$ cat src/rtl/grid_arbiter_if.sv
// grid_arbiter_if: requester, result and grid-RAM signals of grid_arbiter.
//
// Handshake: requester i raises req[i] together with op/addr/wdata and holds
// them until it sees done[i]. The arbiter answers with gnt[i], which stays high
// for the whole service, then a one-cycle done[i] that carries rdata/claimed.
// The grid RAM answers mem_read with mem_dout one cycle later; mem_write
// commits mem_din to mem_addr at the clock edge that samples it.
interface grid_arbiter_if #(
    parameter int NREQ   = 4,
    parameter int ADDR_W = 32,
    parameter int DATA_W = 32
);
    logic [NREQ-1:0]        req;
    logic [2*NREQ-1:0]      op;
    logic [ADDR_W*NREQ-1:0] addr;
    logic [DATA_W*NREQ-1:0] wdata;
    logic [NREQ-1:0]        gnt;
    logic [NREQ-1:0]        done;
    logic [DATA_W-1:0]      rdata;
    logic                   claimed;
    logic                   mem_read;
    logic                   mem_write;
    logic [ADDR_W-1:0]      mem_addr;
    logic [DATA_W-1:0]      mem_din;
    logic [DATA_W-1:0]      mem_dout;
    // Arbiter FSM state: 0 IDLE, 1 RD, 2 CHK, 3 WR, 4 DONE
    logic [2:0]             dbg_state;

    modport slave (
        input  req, op, addr, wdata, mem_dout,
        output gnt, done, rdata, claimed,
        output mem_read, mem_write, mem_addr, mem_din, dbg_state
    );

    modport master (
        output req, op, addr, wdata, mem_dout,
        input  gnt, done, rdata, claimed,
        input  mem_read, mem_write, mem_addr, mem_din, dbg_state
    );
endinterface

$ cat src/rtl/grid_arbiter.sv
// grid_arbiter: round-robin arbiter that serialises read / write / claim
// transactions from NREQ requesters onto one grid RAM. A claim is an atomic
// read-test-write: the cell is taken only if it currently holds all ones.
//
// Optional feature: define GRID_ARB_BOUNDS_EN to reject addresses
// >= GRID_CELLS without touching memory (rdata = all ones, claimed = 0).
//
// Timing from the acceptance edge: write done +2, read done +3, claim done +4,
// rejected address done +2. done rises on the edge that leaves DONE.
module grid_arbiter #(
    parameter int NREQ       = 4,
    parameter int ADDR_W     = 32,
    parameter int DATA_W     = 32,
    parameter int GRID_CELLS = 144
) (
    input  logic          clk,
    input  logic          reset,
    grid_arbiter_if.slave bus
);
    localparam int IDX_W = (NREQ > 1) ? $clog2(NREQ) : 1;
    localparam logic [1:0] OP_WRITE = 2'd1;
    localparam logic [1:0] OP_CLAIM = 2'd2;

    typedef enum logic [2:0] {
        S_IDLE = 3'd0,
        S_RD   = 3'd1,
        S_CHK  = 3'd2,
        S_WR   = 3'd3,
        S_DONE = 3'd4
    } state_t;

    state_t              r_state;
    logic [IDX_W-1:0]    r_rr_ptr;
    logic [1:0]          r_op;
    logic [DATA_W-1:0]   r_wdata;
    logic [NREQ-1:0]     r_gnt;
    logic [NREQ-1:0]     r_done;
    logic [DATA_W-1:0]   r_rdata;
    logic                r_claimed;
    logic                r_mem_read;
    logic                r_mem_write;
    logic [ADDR_W-1:0]   r_mem_addr;
    logic [DATA_W-1:0]   r_mem_din;

    logic                w_any;
    logic [IDX_W-1:0]    w_sel;
    logic [IDX_W-1:0]    w_cand;
    logic [1:0]          w_sel_op;
    logic [ADDR_W-1:0]   w_sel_addr;
    logic [DATA_W-1:0]   w_sel_wdata;
    logic                w_oob;

    // Round-robin pick: scan from r_rr_ptr upward; the descending loop lets
    // the nearest candidate after the pointer overwrite farther ones.
    always_comb begin
        w_any  = 1'b0;
        w_sel  = '0;
        w_cand = '0;
        for (int k = NREQ - 1; k >= 0; k--) begin
            w_cand = IDX_W'((int'(r_rr_ptr) + k) % NREQ);
            if (bus.req[w_cand]) begin
                w_any = 1'b1;
                w_sel = w_cand;
            end
        end
    end

    // Fetch the selected requester's opcode, address and value.
    always_comb begin
        w_sel_op    = '0;
        w_sel_addr  = '0;
        w_sel_wdata = '0;
        for (int k = 0; k < NREQ; k++) begin
            if (w_sel == IDX_W'(k)) begin
                w_sel_op    = bus.op[2*k +: 2];
                w_sel_addr  = bus.addr[ADDR_W*k +: ADDR_W];
                w_sel_wdata = bus.wdata[DATA_W*k +: DATA_W];
            end
        end
    end

`ifdef GRID_ARB_BOUNDS_EN
    assign w_oob = (w_sel_addr >= ADDR_W'(GRID_CELLS));
`else
    // Without the bounds option every address goes to the RAM as given.
    logic w_unused_cells;
    assign w_unused_cells = (GRID_CELLS != 0);
    assign w_oob          = 1'b0;
`endif

    // Arbiter FSM; every output is a register updated here. The WR state is
    // the write slot of a write or claim; it also serves as the dead cycle
    // for an occupied claim or a rejected address so latencies stay fixed.
    always_ff @(posedge clk or posedge reset) begin
        if (reset) begin
            r_state     <= S_IDLE;
            r_rr_ptr    <= '0;
            r_op        <= '0;
            r_wdata     <= '0;
            r_gnt       <= '0;
            r_done      <= '0;
            r_rdata     <= '0;
            r_claimed   <= 1'b0;
            r_mem_read  <= 1'b0;
            r_mem_write <= 1'b0;
            r_mem_addr  <= '0;
            r_mem_din   <= '0;
        end else begin
            r_done <= '0;
            case (r_state)
                S_IDLE: begin
                    if (w_any) begin
                        r_gnt      <= NREQ'(1) << w_sel;
                        r_op       <= w_sel_op;
                        r_wdata    <= w_sel_wdata;
                        r_claimed  <= 1'b0;
                        r_mem_addr <= w_sel_addr;
                        r_rr_ptr   <= (w_sel == IDX_W'(NREQ - 1)) ? '0 : w_sel + 1'b1;
                        if (w_oob) begin
                            r_rdata <= '1;
                            r_state <= S_WR;
                        end else if (w_sel_op == OP_WRITE) begin
                            r_mem_write <= 1'b1;
                            r_mem_din   <= w_sel_wdata;
                            r_state     <= S_WR;
                        end else begin
                            // read, claim and the reserved opcode all start with a read
                            r_mem_read <= 1'b1;
                            r_state    <= S_RD;
                        end
                    end
                end
                S_RD: begin
                    r_mem_read <= 1'b0;
                    r_state    <= S_CHK;
                end
                S_CHK: begin
                    // mem_dout holds the cell this cycle
                    r_rdata <= bus.mem_dout;
                    if (r_op == OP_CLAIM) begin
                        if (bus.mem_dout == '1) begin
                            r_mem_write <= 1'b1;
                            r_mem_din   <= r_wdata;
                            r_claimed   <= 1'b1;
                        end
                        r_state <= S_WR;
                    end else begin
                        r_state <= S_DONE;
                    end
                end
                S_WR: begin
                    r_mem_write <= 1'b0;
                    r_state     <= S_DONE;
                end
                S_DONE: begin
                    r_done  <= r_gnt;
                    r_gnt   <= '0;
                    r_state <= S_IDLE;
                end
                default: r_state <= S_IDLE;
            endcase
        end
    end

    assign bus.gnt       = r_gnt;
    assign bus.done      = r_done;
    assign bus.rdata     = r_rdata;
    assign bus.claimed   = r_claimed;
    assign bus.mem_read  = r_mem_read;
    assign bus.mem_write = r_mem_write;
    assign bus.mem_addr  = r_mem_addr;
    assign bus.mem_din   = r_mem_din;
    assign bus.dbg_state = r_state;
endmodule

$ cat src/flat_wrapper.sv
// flat-port wrapper written by rule: the top's interface ports become plain ports
module grid_arbiter_flat 
#(
    parameter int NREQ       = 4,
    parameter int ADDR_W     = 32,
    parameter int DATA_W     = 32,
    parameter int GRID_CELLS = 144
)
  (clk, reset, bus_req, bus_op, bus_addr, bus_wdata, bus_mem_dout, bus_gnt, bus_done, bus_rdata, bus_claimed, bus_mem_read, bus_mem_write, bus_mem_addr, bus_mem_din, bus_dbg_state);
  grid_arbiter_if #(.NREQ(NREQ), .ADDR_W(ADDR_W), .DATA_W(DATA_W)) bus_i ();
  input  logic clk;
  input  logic reset;
  input wire logic [$bits(bus_i.req)-1:0] bus_req;
  input wire logic [$bits(bus_i.op)-1:0] bus_op;
  input wire logic [$bits(bus_i.addr)-1:0] bus_addr;
  input wire logic [$bits(bus_i.wdata)-1:0] bus_wdata;
  input wire logic [$bits(bus_i.mem_dout)-1:0] bus_mem_dout;
  output wire logic [$bits(bus_i.gnt)-1:0] bus_gnt;
  output wire logic [$bits(bus_i.done)-1:0] bus_done;
  output wire logic [$bits(bus_i.rdata)-1:0] bus_rdata;
  output wire logic [$bits(bus_i.claimed)-1:0] bus_claimed;
  output wire logic [$bits(bus_i.mem_read)-1:0] bus_mem_read;
  output wire logic [$bits(bus_i.mem_write)-1:0] bus_mem_write;
  output wire logic [$bits(bus_i.mem_addr)-1:0] bus_mem_addr;
  output wire logic [$bits(bus_i.mem_din)-1:0] bus_mem_din;
  output wire logic [$bits(bus_i.dbg_state)-1:0] bus_dbg_state;
  assign bus_i.req = bus_req;
  assign bus_i.op = bus_op;
  assign bus_i.addr = bus_addr;
  assign bus_i.wdata = bus_wdata;
  assign bus_i.mem_dout = bus_mem_dout;
  assign bus_gnt = bus_i.gnt;
  assign bus_done = bus_i.done;
  assign bus_rdata = bus_i.rdata;
  assign bus_claimed = bus_i.claimed;
  assign bus_mem_read = bus_i.mem_read;
  assign bus_mem_write = bus_i.mem_write;
  assign bus_mem_addr = bus_i.mem_addr;
  assign bus_mem_din = bus_i.mem_din;
  assign bus_dbg_state = bus_i.dbg_state;
  grid_arbiter #(.NREQ(NREQ), .ADDR_W(ADDR_W), .DATA_W(DATA_W), .GRID_CELLS(GRID_CELLS)) u_core (.clk(clk), .reset(reset), .bus(bus_i));
endmodule
$ cat config.mk
export PLATFORM = asap7
export DESIGN_NAME = grid_arbiter_flat
export DESIGN_NICKNAME = d
export VERILOG_FILES = /design/src/rtl/grid_arbiter_if.sv /design/src/rtl/grid_arbiter.sv /design/src/flat_wrapper.sv
export SDC_FILE = /design/constraint.sdc
export NUM_CORES = 1
export LEC_CHECK = 0
export BUFFER_PORTS_ARGS = -buffer_cell BUFx2_ASAP7_75t_R
export CAP_MARGIN = 20
export CORE_MARGIN = 1.2
export CORE_UTILIZATION = 40
export CORNER = BC
export CTS_BUF_LIST = BUFx4_ASAP7_75t_R
export CTS_CLUSTER_DIAMETER = 5
export DETAILED_ROUTE_END_ITERATION = 7
export GPL_ROUTABILITY_DRIVEN = 0
export GPL_TIMING_DRIVEN = 0
export PLACE_DENSITY = 0.79
export RECOVER_POWER = 100
export SLEW_MARGIN = 10
export SYNTH_ARGS = -nofsm -noshare
export SYNTH_HDL_FRONTEND = slang
export SYNTH_SLANG_ARGS = --single-unit
$ cat constraint.sdc
# times in ps, capacitances in fF
create_clock -name clk -period 280 [get_ports clk]
set_input_delay 14 -clock clk [delete_from_list [all_inputs] [get_ports clk]]
set_output_delay 14 -clock clk [all_outputs]
set_load 5 [all_outputs]
==> results.tsv, run 1 <==
metric	value	unit
intPower	3.51	mW
initial_util	40.8	%
timing.critical_path.arrival	317	ps
cts_max_path_buffers	2	
final_hold_viol_count	0	
synth.distinct_cells	31	
setup_repair_after_global_routing_missed_its_margin	no	
r2r_setup_slk	8	ps
rows	64	
crit_path_end_kind	flip-flop	
power.share.switching	41.7	%
skew_final	4.44	ps
seq_area_frac_synth	44.9	%
route.vias.total	12100	
wl_per_cell	2.27	um
chipHeight	20.0	um
regToRegEndpoint	u_core.bus.mem_din[14]	
setup-tns-final	0	ps
setup_viol	0	
netlist_area	123	um2
max-vdd-ir-drop	8.69	mV
power_density	33000	nW/um2
post_synthesis_register_bit_count	146	
route.detailed.drc	0	
grt_max_degree	68	
dr.first_iter.drc_count	340	
clk_root_buffer_cell	BUFx4	
reg2reg_depth	10	
place_hpwl	3.11	mm
syn-mean-instance-area	0.141	um2
power.switching	2.51	mW
grt_pass1_wl	6.19	mm
vias_per_cell	6.72	
setup.worst_path.start_class	flip-flop	
post_cts_resize_count	0	
maxSlewHeadroom	48.9	%
layout_cell_share_with_drive_strength_beyond_1	60.4	%
share_clk_of_total_power	8.1	%
die_area	399	um2
placement.io_buffers	408	
clock-sinks	146	
antenna_violating_nets_left	0	
p_total	6.02	mW
cts.htree.levels	4	
clock_tree_from_tritoncts	done	
comb_power_share	65.2	%
grt-ovfl-total	0	
ios	412	
outcome	finished clean	
post_synth_inst_count	873	
critical_path_required	325	ps
critical_path_peak_fanout	10	
clk-insertion-delay-late	57	ps
hold-path-endpoint	u_core.r_wdata[31]	
total_leakage_power	92.7	nW
clk_transition_reported_paths	20	ps
max_freq	3680	MHz
detail_route.wirelength	4.09	mm
layout_min_cycle_time	272	ps
timing.final.max_slew_violations	0	
p_seq_share	26.7	%
layout_worst_path_cycle_share	97.1	%
regToRegStartpoint	u_core.r_rr_ptr[1]	
firstDrtPassIters	4	
core_area	302	um2
first_global_vias	11800	
synth-main-ff-cell	DFFASRHQNx1	
synth_warnings	1	
min_delay_path_depth	4	
final_net_count	1968	
antenna-diode-count	0	
drv.max_cap_violation_count	0	
hold_path.startpoint	bus_wdata[63]	
tightest_slew	164	ps
critical_path_class	flip-flop to flip-flop	
die_w	20.0	um
track_usage	12.1	%
utilization	60.3	%
cts_buf_count	17	
area_grow_syn2layout	47.7	%
hold_class	input port to flip-flop	
async_flop_share	100	%
-- synth_stat cells, types with 4 or more instances --
cell / n / area [um2]
AND2x2: 39 / 3.41
NOR2x1: 13 / 1.14
AND5x1: 4 / 0.467
AO222x2: 32 / 5.60
OA21x2: 168 / 17.1
BUFx2: 55 / 4.01
AO221x1: 35 / 5.10
AO21x1: 9 / 0.787
OR2x2: 32 / 2.80
BUFx6f: 4 / 0.583
INVx1: 115 / 5.03
AND4x1: 4 / 0.408
NAND2x1: 69 / 6.04
AO22x1: 32 / 4.20
DFFASRHQNx1: 146 / 55.3
AND3x1: 8 / 0.700
BUFx3: 12 / 1.05
AOI21x1: 4 / 0.467
OR3x1: 68 / 5.95
OA211x2: 6 / 0.700
-- cells in the final DEF, fill, tap and decap left out, types with 3 or more instances in the layout --
| cell type | instances |
|---|---|
| BUFx2 | 687 |
| OA21x2 | 168 |
| DFFASRHQNx1 | 146 |
| TIEHIx1 | 146 |
| INVx1 | 115 |
| NAND2x1 | 69 |
| OR3x1 | 68 |
| AND2x2 | 39 |
| AO221x1 | 35 |
| OR2x2 | 32 |
| AO22x1 | 32 |
| AO222x2 | 32 |
| BUFx4 | 18 |
| NOR2x1 | 13 |
| BUFx3 | 9 |
| AO21x1 | 9 |
| AND3x1 | 8 |
| OA211x2 | 6 |
| AND4x1 | 5 |
| INVx5 | 5 |
| INVx3 | 5 |
| BUFx6f | 4 |
| AND5x1 | 4 |
| AOI21x1 | 4 |
| OAI21x1 | 3 |
| AOI211x1 | 3 |
-- per-layer routing --
layer  wire (um)  track usage, %  up-vias  share of wire (%)
M1             -               -     4486                  -
M2          1340            24.0     6425                 33
M3          2000            25.2      989                 49
M4           502            5.47      245                 12
M5           251            4.70        0                6.1
M6             0               0        0                  0
M7             0               0        -                  0
-- worst max-delay path by stage --
stage                       startpoint                      to  slack (ps)  depth (start not counted)
floorplan           u_core.r_rr_ptr[0]   u_core.bus.mem_din[0]          43                         10
global placement    u_core.r_rr_ptr[1]  u_core.bus.mem_din[16]          17                         10
detailed placement  u_core.r_rr_ptr[1]  u_core.bus.mem_din[16]          15                         10
CTS                 u_core.r_rr_ptr[1]  u_core.bus.mem_din[16]          11                         10
global route        u_core.r_rr_ptr[0]  u_core.bus.mem_din[30]         0.9                         10
finish              u_core.r_rr_ptr[1]  u_core.bus.mem_din[14]           8                         10
-- critical path, stage by stage (launching register included) --
cell         delay (ps)
DFFASRHQNx1          43
BUFx4f               20
INVx1                16
AOI21x1              16
OA21x2               22
BUFx2                25
BUFx2                31
AO221x1              31
OA21x2               20
OR3x1                12
OA21x2               16
-- registers in the layout, summed over array words and instances (netlist names) --
register	count
u_core.bus.mem_addr	32
u_core.bus.mem_din	32
u_core.bus.rdata	32
u_core.r_wdata	32
u_core.bus.done	4
u_core.bus.gnt	4
u_core.bus.dbg_state	3
u_core.r_op	2
u_core.r_rr_ptr	2
u_core.bus.claimed	1
u_core.bus.mem_read	1
u_core.bus.mem_write	1
-- metrics by stage --
stage / cells / hold WS (ps) / worst slack (ps) / instance area, um2
after floorplan: 1018 / 29.3 / 42.6 / 130
after global placement: 1554 / 41.8 / 17.3 / 163
after detailed placement: 1556 / 41.8 / 15.4 / 164
after CTS: 1795 / 0.0168 / 11.3 / 182
after global routing: 1806 / 0.0740 / 0.900 / 182
final: 1806 / 3.02 / 8.12 / 182
-- power by group through the flow --
stage / sequential (mW) / clock [mW] / combinational (mW)
after global routing: 1.62 / 0.516 / 4.07
after detailed placement: 1.63 / 0 / 3.68
after global placement: 1.63 / 0 / 3.66
final: 1.60 / 0.489 / 3.92
after CTS: 1.60 / 0.495 / 3.91
after floorplan: 1.61 / 0 / 2.94
-- logic make-up after synthesis --
| logic type | after synthesis | share of synthesized area (%) |
|---|---|---|
| other | 1 | 0.0354 |
| flip-flops | 146 | 44.9 |
| AO/OA/AOI/OAI | 294 | 28.6 |
| AND/OR/NAND/NOR | 243 | 17.6 |
| buffers and inverters | 189 | 8.89 |
-- timing repair --
| action | CTS | global route |
|---|---|---|
| setup buffers | 0 | 0 |
| hold endpoints to repair | 164 | 10 |
| hold buffers | 208 | 11 |
-- final cells by class --
| cell class | instances | area, um2 |
|---|---|---|
| Multi-Input combinational cell | 537 | 57.0 |
| Buffer | 73 | 5.83 |
| Inverter | 116 | 5.12 |
| Clock inverter | 13 | 1.08 |
| Tap cell | 128 | 3.73 |
| Fill cell | 1564 | 120 |
| Tie cell | 146 | 6.39 |
| Sequential cell | 146 | 55.3 |
| Timing Repair Buffer | 629 | 45.9 |
| Clock buffer | 18 | 1.84 |
(Power assumes the default switching activity.)
==> run 2, diff against run 1 <==
HOLD_SLACK_MARGIN = 10.0   (was default)
RECOVER_POWER = default   (was 100)
==> run 2 against run 1 <==
  * Critical endpoint is now u_core.bus.mem_addr[20]
  * Register-to-register slack about the same
  * Global-route usage increased by 0.67 points
  * Count of clock-buffer cells in the layout unchanged
  * Highest routed layer unchanged
  * Clock skew decreased by 0.089 ps
==> results.tsv, run 2 (same netlist as run 1, synthesis figures left out) <==
metric	value	unit
rows	64	
reg2reg_depth	11	
wl_per_cell	2.25	um
post_cts.repair.setup_buffers	0	
layout_cell_share_with_drive_strength_beyond_1	63.5	%
dr.first_iter.drc_count	333	
tightest_slew	153	ps
antenna-diode-count	0	
initial_util	40.8	%
critical_path_peak_fanout	10	
post_layout_nonfiller_instances	1943	
area_grow_syn2layout	56.3	%
layout.cells.most_common	BUFx2	
regToRegEndpoint	u_core.bus.mem_addr[20]	
max_freq	3690	MHz
firstDrtPassIters	4	
route.detailed.drc	0	
r2r_setup_slk	9	ps
clock_tree_from_tritoncts	done	
grt-ovfl-total	0	
vias_per_cell	6.66	
layout.cells.most_common_list	813 x BUFx2, 168 x OA21x2, 146 x DFFASRHQNx1, 146 x TIEHIx1, 114 x INVx1	
setup_repair_after_global_routing_missed_its_margin	no	
intPower	3.75	mW
ios	412	
timing.critical_path.mode_cell	BUFx3	
critical_path_class	flip-flop to flip-flop	
share_clk_of_total_power	7.7	%
drv.max_cap_violation_count	0	
skew_final	4.35	ps
comb_power_share	67.0	%
cts_buf_count	17	
place_hpwl	3.11	mm
first_global_vias	12600	
p_seq_share	25.3	%
clock-sinks	146	
critical_path_buf_inv_count	7	
final_net_count	2105	
total_leakage_power	101	nW
stdcell_area	193	um2
cp_num_cells	11	
cts_max_path_buffers	2	
cts.htree.levels	4	
route.vias.total	12900	
clk_root_buffer_cell	BUFx4	
routedLengthm2	1.37	mm
chipHeight	20.0	um
place.detailed.instances	1556	
timing.final.max_slew_violations	0	
cp_top_family	buffers and inverters	
track_usage	12.8	%
placedInstanceArea	164	um2
worstPathCellList	BUFx4f -> INVx1 -> OA211x2 -> BUFx3 -> BUFx3 -> BUFx3 -> AO222x2 -> OR3x1 -> BUFx2 -> OA21x2 -> BUFx2	
setup_viol	0	
timing.hold.ws	11.9	ps
crit_path_end_kind	flip-flop	
power_density	32900	nW/um2
clk-insertion-delay-late	57	ps
outcome	finished clean	
hold_class	input port to flip-flop	
worst_path_largest_cell_delay	43	ps
regToRegStartpoint	u_core.r_rr_ptr[0]	
grt_max_degree	46	
timing.critical_path.arrival	326	ps
layout_worst_path_cycle_share	96.8	%
max-vdd-ir-drop	9.59	mV
placement.io_buffers	408	
antenna_violating_nets_left	0	
m3RoutedLength	2.15	mm
critPathCapture	u_core.bus.mem_addr[20]	
final_hold_viol_count	0	
power.share.switching	41.0	%
critPathLaunch	u_core.r_rr_ptr[0]	
p_total	6.35	mW
setup.worst_path.start_class	flip-flop	
critical_path_required	335	ps
m4_length	562	um
die_w	20.0	um
setup-tns-final	0	ps
die_area	399	um2
detail_route.wirelength	4.37	mm
layout_min_cycle_time	271	ps
critical_path.slowest_cell	DFFASRHQNx1	
power.switching	2.60	mW
core_area	302	um2
clk_transition_reported_paths	21	ps
grt_pass1_wl	6.51	mm
maxSlewHeadroom	52.2	%
[run 2: cell type report]
cell class	count	area, um2
plain buffers	73	5.99
flip-flops and latches	146	55.3
multi-input cells	537	57.0
clock inverters	13	1.08
fillers	1490	109
tie cells	146	6.39
clock buffers	18	1.84
well taps	128	3.73
inverters	116	5.13
repair buffers	766	56.3
[run 2: per-layer routing]
| layer | share of wire, % | GRT usage (%) | up-vias |
|---|---|---|---|
| M2 | 31 | 24.6 | 6830 |
| M6 | 0 | 0 | 0 |
| M1 | - | - | 4760 |
| M5 | 6.5 | 5.28 | 0 |
| M7 | 0 | 0 | - |
| M4 | 13 | 5.85 | 256 |
| M3 | 49 | 26.9 | 1093 |
[run 2: what timing repair did]
action / 4_1_cts / 5_1_grt
gates resized for setup: 0 / 7
hold buffers: 320 / 36
endpoints found under the setup margin: 0 / 11
endpoints found under the hold margin: 166 / 17
[run 2: worst min-delay path by stage]
stage	start	endpoint	slack (ps)	depth (start not counted)
2_1_floorplan	bus_mem_dout[0]	u_core.bus.rdata[0]	29	2
3_3_place_gp	bus_mem_dout[17]	u_core.bus.rdata[17]	42	3
3_5_place_dp	bus_mem_dout[31]	u_core.bus.rdata[31]	42	3
4_1_cts	bus_addr[89]	u_core.bus.mem_addr[25]	-4	4
5_1_grt	bus_wdata[36]	u_core.r_wdata[4]	10	5
6_report	bus_addr[101]	u_core.bus.mem_addr[5]	12	5
[run 2: through the flow]
stage                     utilization (%)  setup WS [ps]
after floorplan                         -           42.6
after global placement               54.0           17.3
after detailed placement             54.2           15.4
after CTS                            62.9           3.48
after global routing                 63.8          0.448
final                                63.8           8.91
[run 2: worst register-to-register path, stage delays in order (launching register included)]
cell	delay (ps)
DFFASRHQNx1	43
BUFx4f	19
INVx1	15
OA211x2	30
BUFx3	23
BUFx3	24
BUFx3	24
AO222x2	33
OR3x1	21
BUFx2	14
OA21x2	11
BUFx2	13
[run 2: power groups by stage]
stage               clock, mW  combinational (mW)  sequential (mW)
finish                  0.491                4.26             1.61
global route            0.519                4.41             1.62
CTS                     0.495                4.18             1.60
detailed placement          0                3.68             1.63
global placement            0                3.66             1.63
floorplan                   0                2.94             1.61
==> run 3, diff against run 2 <==
ABC_AREA = 1   (was default)
PLACE_DENSITY = 0.76   (was 0.79)
==> run 3 against run 2 <==
  * The run now ends with negative setup slack unresolved
  * Critical path depth up 6
  * Synthesized cell count up 37%
  * Global-route usage up 1.2 points
  * Register-to-register slack worse by 57 ps
  * Area after synthesis up 24%
  * Via count up 37%
  * Count of clock-buffer cells in the layout down 1
  * Sequential cell count unchanged
  * First-iteration DRC count down 27%
  * Routed wire length up 49%
  * Hold slack better by 1.8 ps
  * Final area up 33%
==> results.tsv, run 3 <==
metric	value	unit
wl_per_cell	2.53	um
timing.final.max_slew_violations	0	
placedInstanceArea	196	um2
synth-compound-area-share	22.4	%
setup-tns-final	-3384	ps
cell_type_with_the_largest_total_area_after_synthesis	DFFASRHQNx1	
fraction_of_post_synthesis_cell_area_in_the_top_cell_type_by_area	36.2	%
drv.max_cap_violation_count	0	
hold_class	input port to flip-flop	
finalWorstSetupSlack	-48.2	ps
track_usage	14.0	%
placement.io_buffers	411	
setup_viol	104	
initial_util	40.9	%
critical_path_class	flip-flop to flip-flop	
reg2reg_depth	17	
clk_transition_reported_paths	20	ps
grt_max_degree	63	
dr.first_iter.drc_count	242	
timing.critical_path.mode_cell	NAND2x1	
cts.htree.levels	4	
route.detailed.drc	0	
die_area	481	um2
maxSlewHeadroom	50.2	%
crit_path_end_kind	flip-flop	
vias_per_cell	6.88	
seq_area_frac_synth	36.2	%
timing.critical_path.arrival	371	ps
grt-ovfl-total	0	
worst_path_largest_cell_delay	49	ps
synth-main-ff-cell	DFFASRHQNx1	
clock_tree_from_tritoncts	done	
die_w	21.9	um
clock-sinks	146	
grt_pass1_wl	8.40	mm
chipHeight	21.9	um
cts_max_path_buffers	2	
first_global_vias	15600	
tightest_slew	159	ps
core_area	374	um2
failed_checks	negative setup slack	
stdcell_area	257	um2
layout.cells.most_common	BUFx2	
ios	412	
outcome	complete, but fails checks	
synth_comb_area_leader	simple AND/OR/NAND/NOR gates	
timing.hold.ws	13.7	ps
rows	71	
antenna_violating_nets_left	0	
worstPathCellList	BUFx3 -> XOR2x2 -> INVx3 -> NAND2x2 -> NAND2x1 -> OAI21x1 -> NOR2x1 -> NOR2x2 -> BUFx3 -> BUFx6f -> BUFx3 -> NAND3x1 -> NAND2x1 -> OAI21x1 -> NAND2x1 -> NAND3x1 -> NAND2x1	
utilization	68.9	%
post_synth_fa_ha_maj_area_fraction	0	%
largest_cells_by_area_after_synthesis	DFFASRHQNx1 36%, NAND2x1 14%, NAND3x1 10%, AO21x1 6.2%, OAI21x1 5.9%	
critPathLaunch	u_core.r_rr_ptr[0]	
post_synth_inst_count	1192	
hold_path.startpoint	bus_wdata[24]	
synth.distinct_cells	31	
firstDrtPassIters	5	
min_delay_path_depth	6	
synth_warnings	1	
final_hold_viol_count	0	
setup.worst_path.start_class	flip-flop	
critical_path.slowest_cell	DFFASRHQNx1	
layout_min_cycle_time	328	ps
setup_repair_after_global_routing_missed_its_margin	yes	
final_net_count	2726	
place_hpwl	3.89	mm
synth_simple_gate_area_share	31.8	%
layout.cells.most_common_list	1022 x BUFx2, 207 x NAND2x1, 172 x INVx1	
post-synth-top-count-cell	NAND2x1	
layout_cell_share_with_drive_strength_beyond_1	55.8	%
skew_final	5.75	ps
layout_worst_path_cycle_share	117	%
post_synthesis_register_bit_count	146	
synth_xor_area_share	0.105	%
detail_route.wirelength	6.53	mm
async_flop_share	100	%
synth_top_cells_by_count	241 x NAND2x1, 176 x INVx1, 146 x DFFASRHQNx1	
clk-insertion-delay-late	59	ps
critical_path_required	323	ps
netlist_area	153	um2
cts_buf_count	17	
critical_path_peak_fanout	6	
area_grow_syn2layout	68.5	%
regToRegStartpoint	u_core.r_rr_ptr[0]	
max_freq	3050	MHz
antenna-diode-count	0	
route.vias.total	17700	
syn-mean-instance-area	0.128	um2
clk_root_buffer_cell	BUFx4	
[run 3: area by class of cell]
| class | instances | area, um2 |
|---|---|---|
| fillers | 1548 | 116 |
| repair buffers | 1070 | 83.5 |
| flip-flops and latches | 146 | 55.3 |
| clock inverters | 14 | 1.31 |
| clock buffers | 17 | 1.74 |
| inverters | 178 | 7.96 |
| tie cells | 146 | 6.39 |
| well taps | 142 | 4.14 |
| plain buffers | 81 | 10.2 |
| multi-input cells | 784 | 86.9 |
[run 3: layer usage]
layer  track usage [%]  wire (um)
M2                27.0       1850
M3                28.9       3230
M4                5.66        923
M5                6.84        525
M6                   0          0
M7                   0          0
[run 3: final timing paths]
| kind | endpoint | slack (ps) |
|---|---|---|
| max | u_core.bus.mem_din[30] | -48 |
| min | u_core.r_wdata[24] | 14 |
| max reg2reg | u_core.bus.mem_din[30] | -48 |
| min reg2reg | u_core.bus.mem_read | 38 |
| max in group asynchronous | u_core.bus.rdata[8] | 203 |
| min in group asynchronous | u_core.bus.mem_din[16] | 19 |
[run 3: cells by family after synthesis]
group,count (synthesis)
other,1
AO/OA/AOI/OAI,319
flip-flops,146
buffers and inverters,261
XOR/XNOR,1
AND/OR/NAND/NOR,464
[run 3: through the flow]
step / cells / setup slack [ps]
after CTS: 2385 / -35.5
final: 2578 / -48.2
after detailed placement: 1892 / -60.5
after floorplan: 1337 / -20.9
after global routing: 2578 / -57.0
after global placement: 1890 / -55.3
[run 3: repair_timing]
action,CTS,global route
hold buffers,398,180
gates cloned,16,3
endpoints found under the hold margin,212,84
setup endpoints to repair,134,123
setup buffers,49,13
resized for setup,154,67
pin swaps,111,62
[run 3: critical path: cells and delay by family, from the launching register on]
kind            cells  cell delay, ps
simple gates        9             119
buf+inv             5              79
compound gates      2              27
xor+xnor            1              31
flops               1              49
Power of run 3 is left out: the tool's default activity adds up to more than one toggle a clock period on the data nets, which glitch-free logic cannot reach.
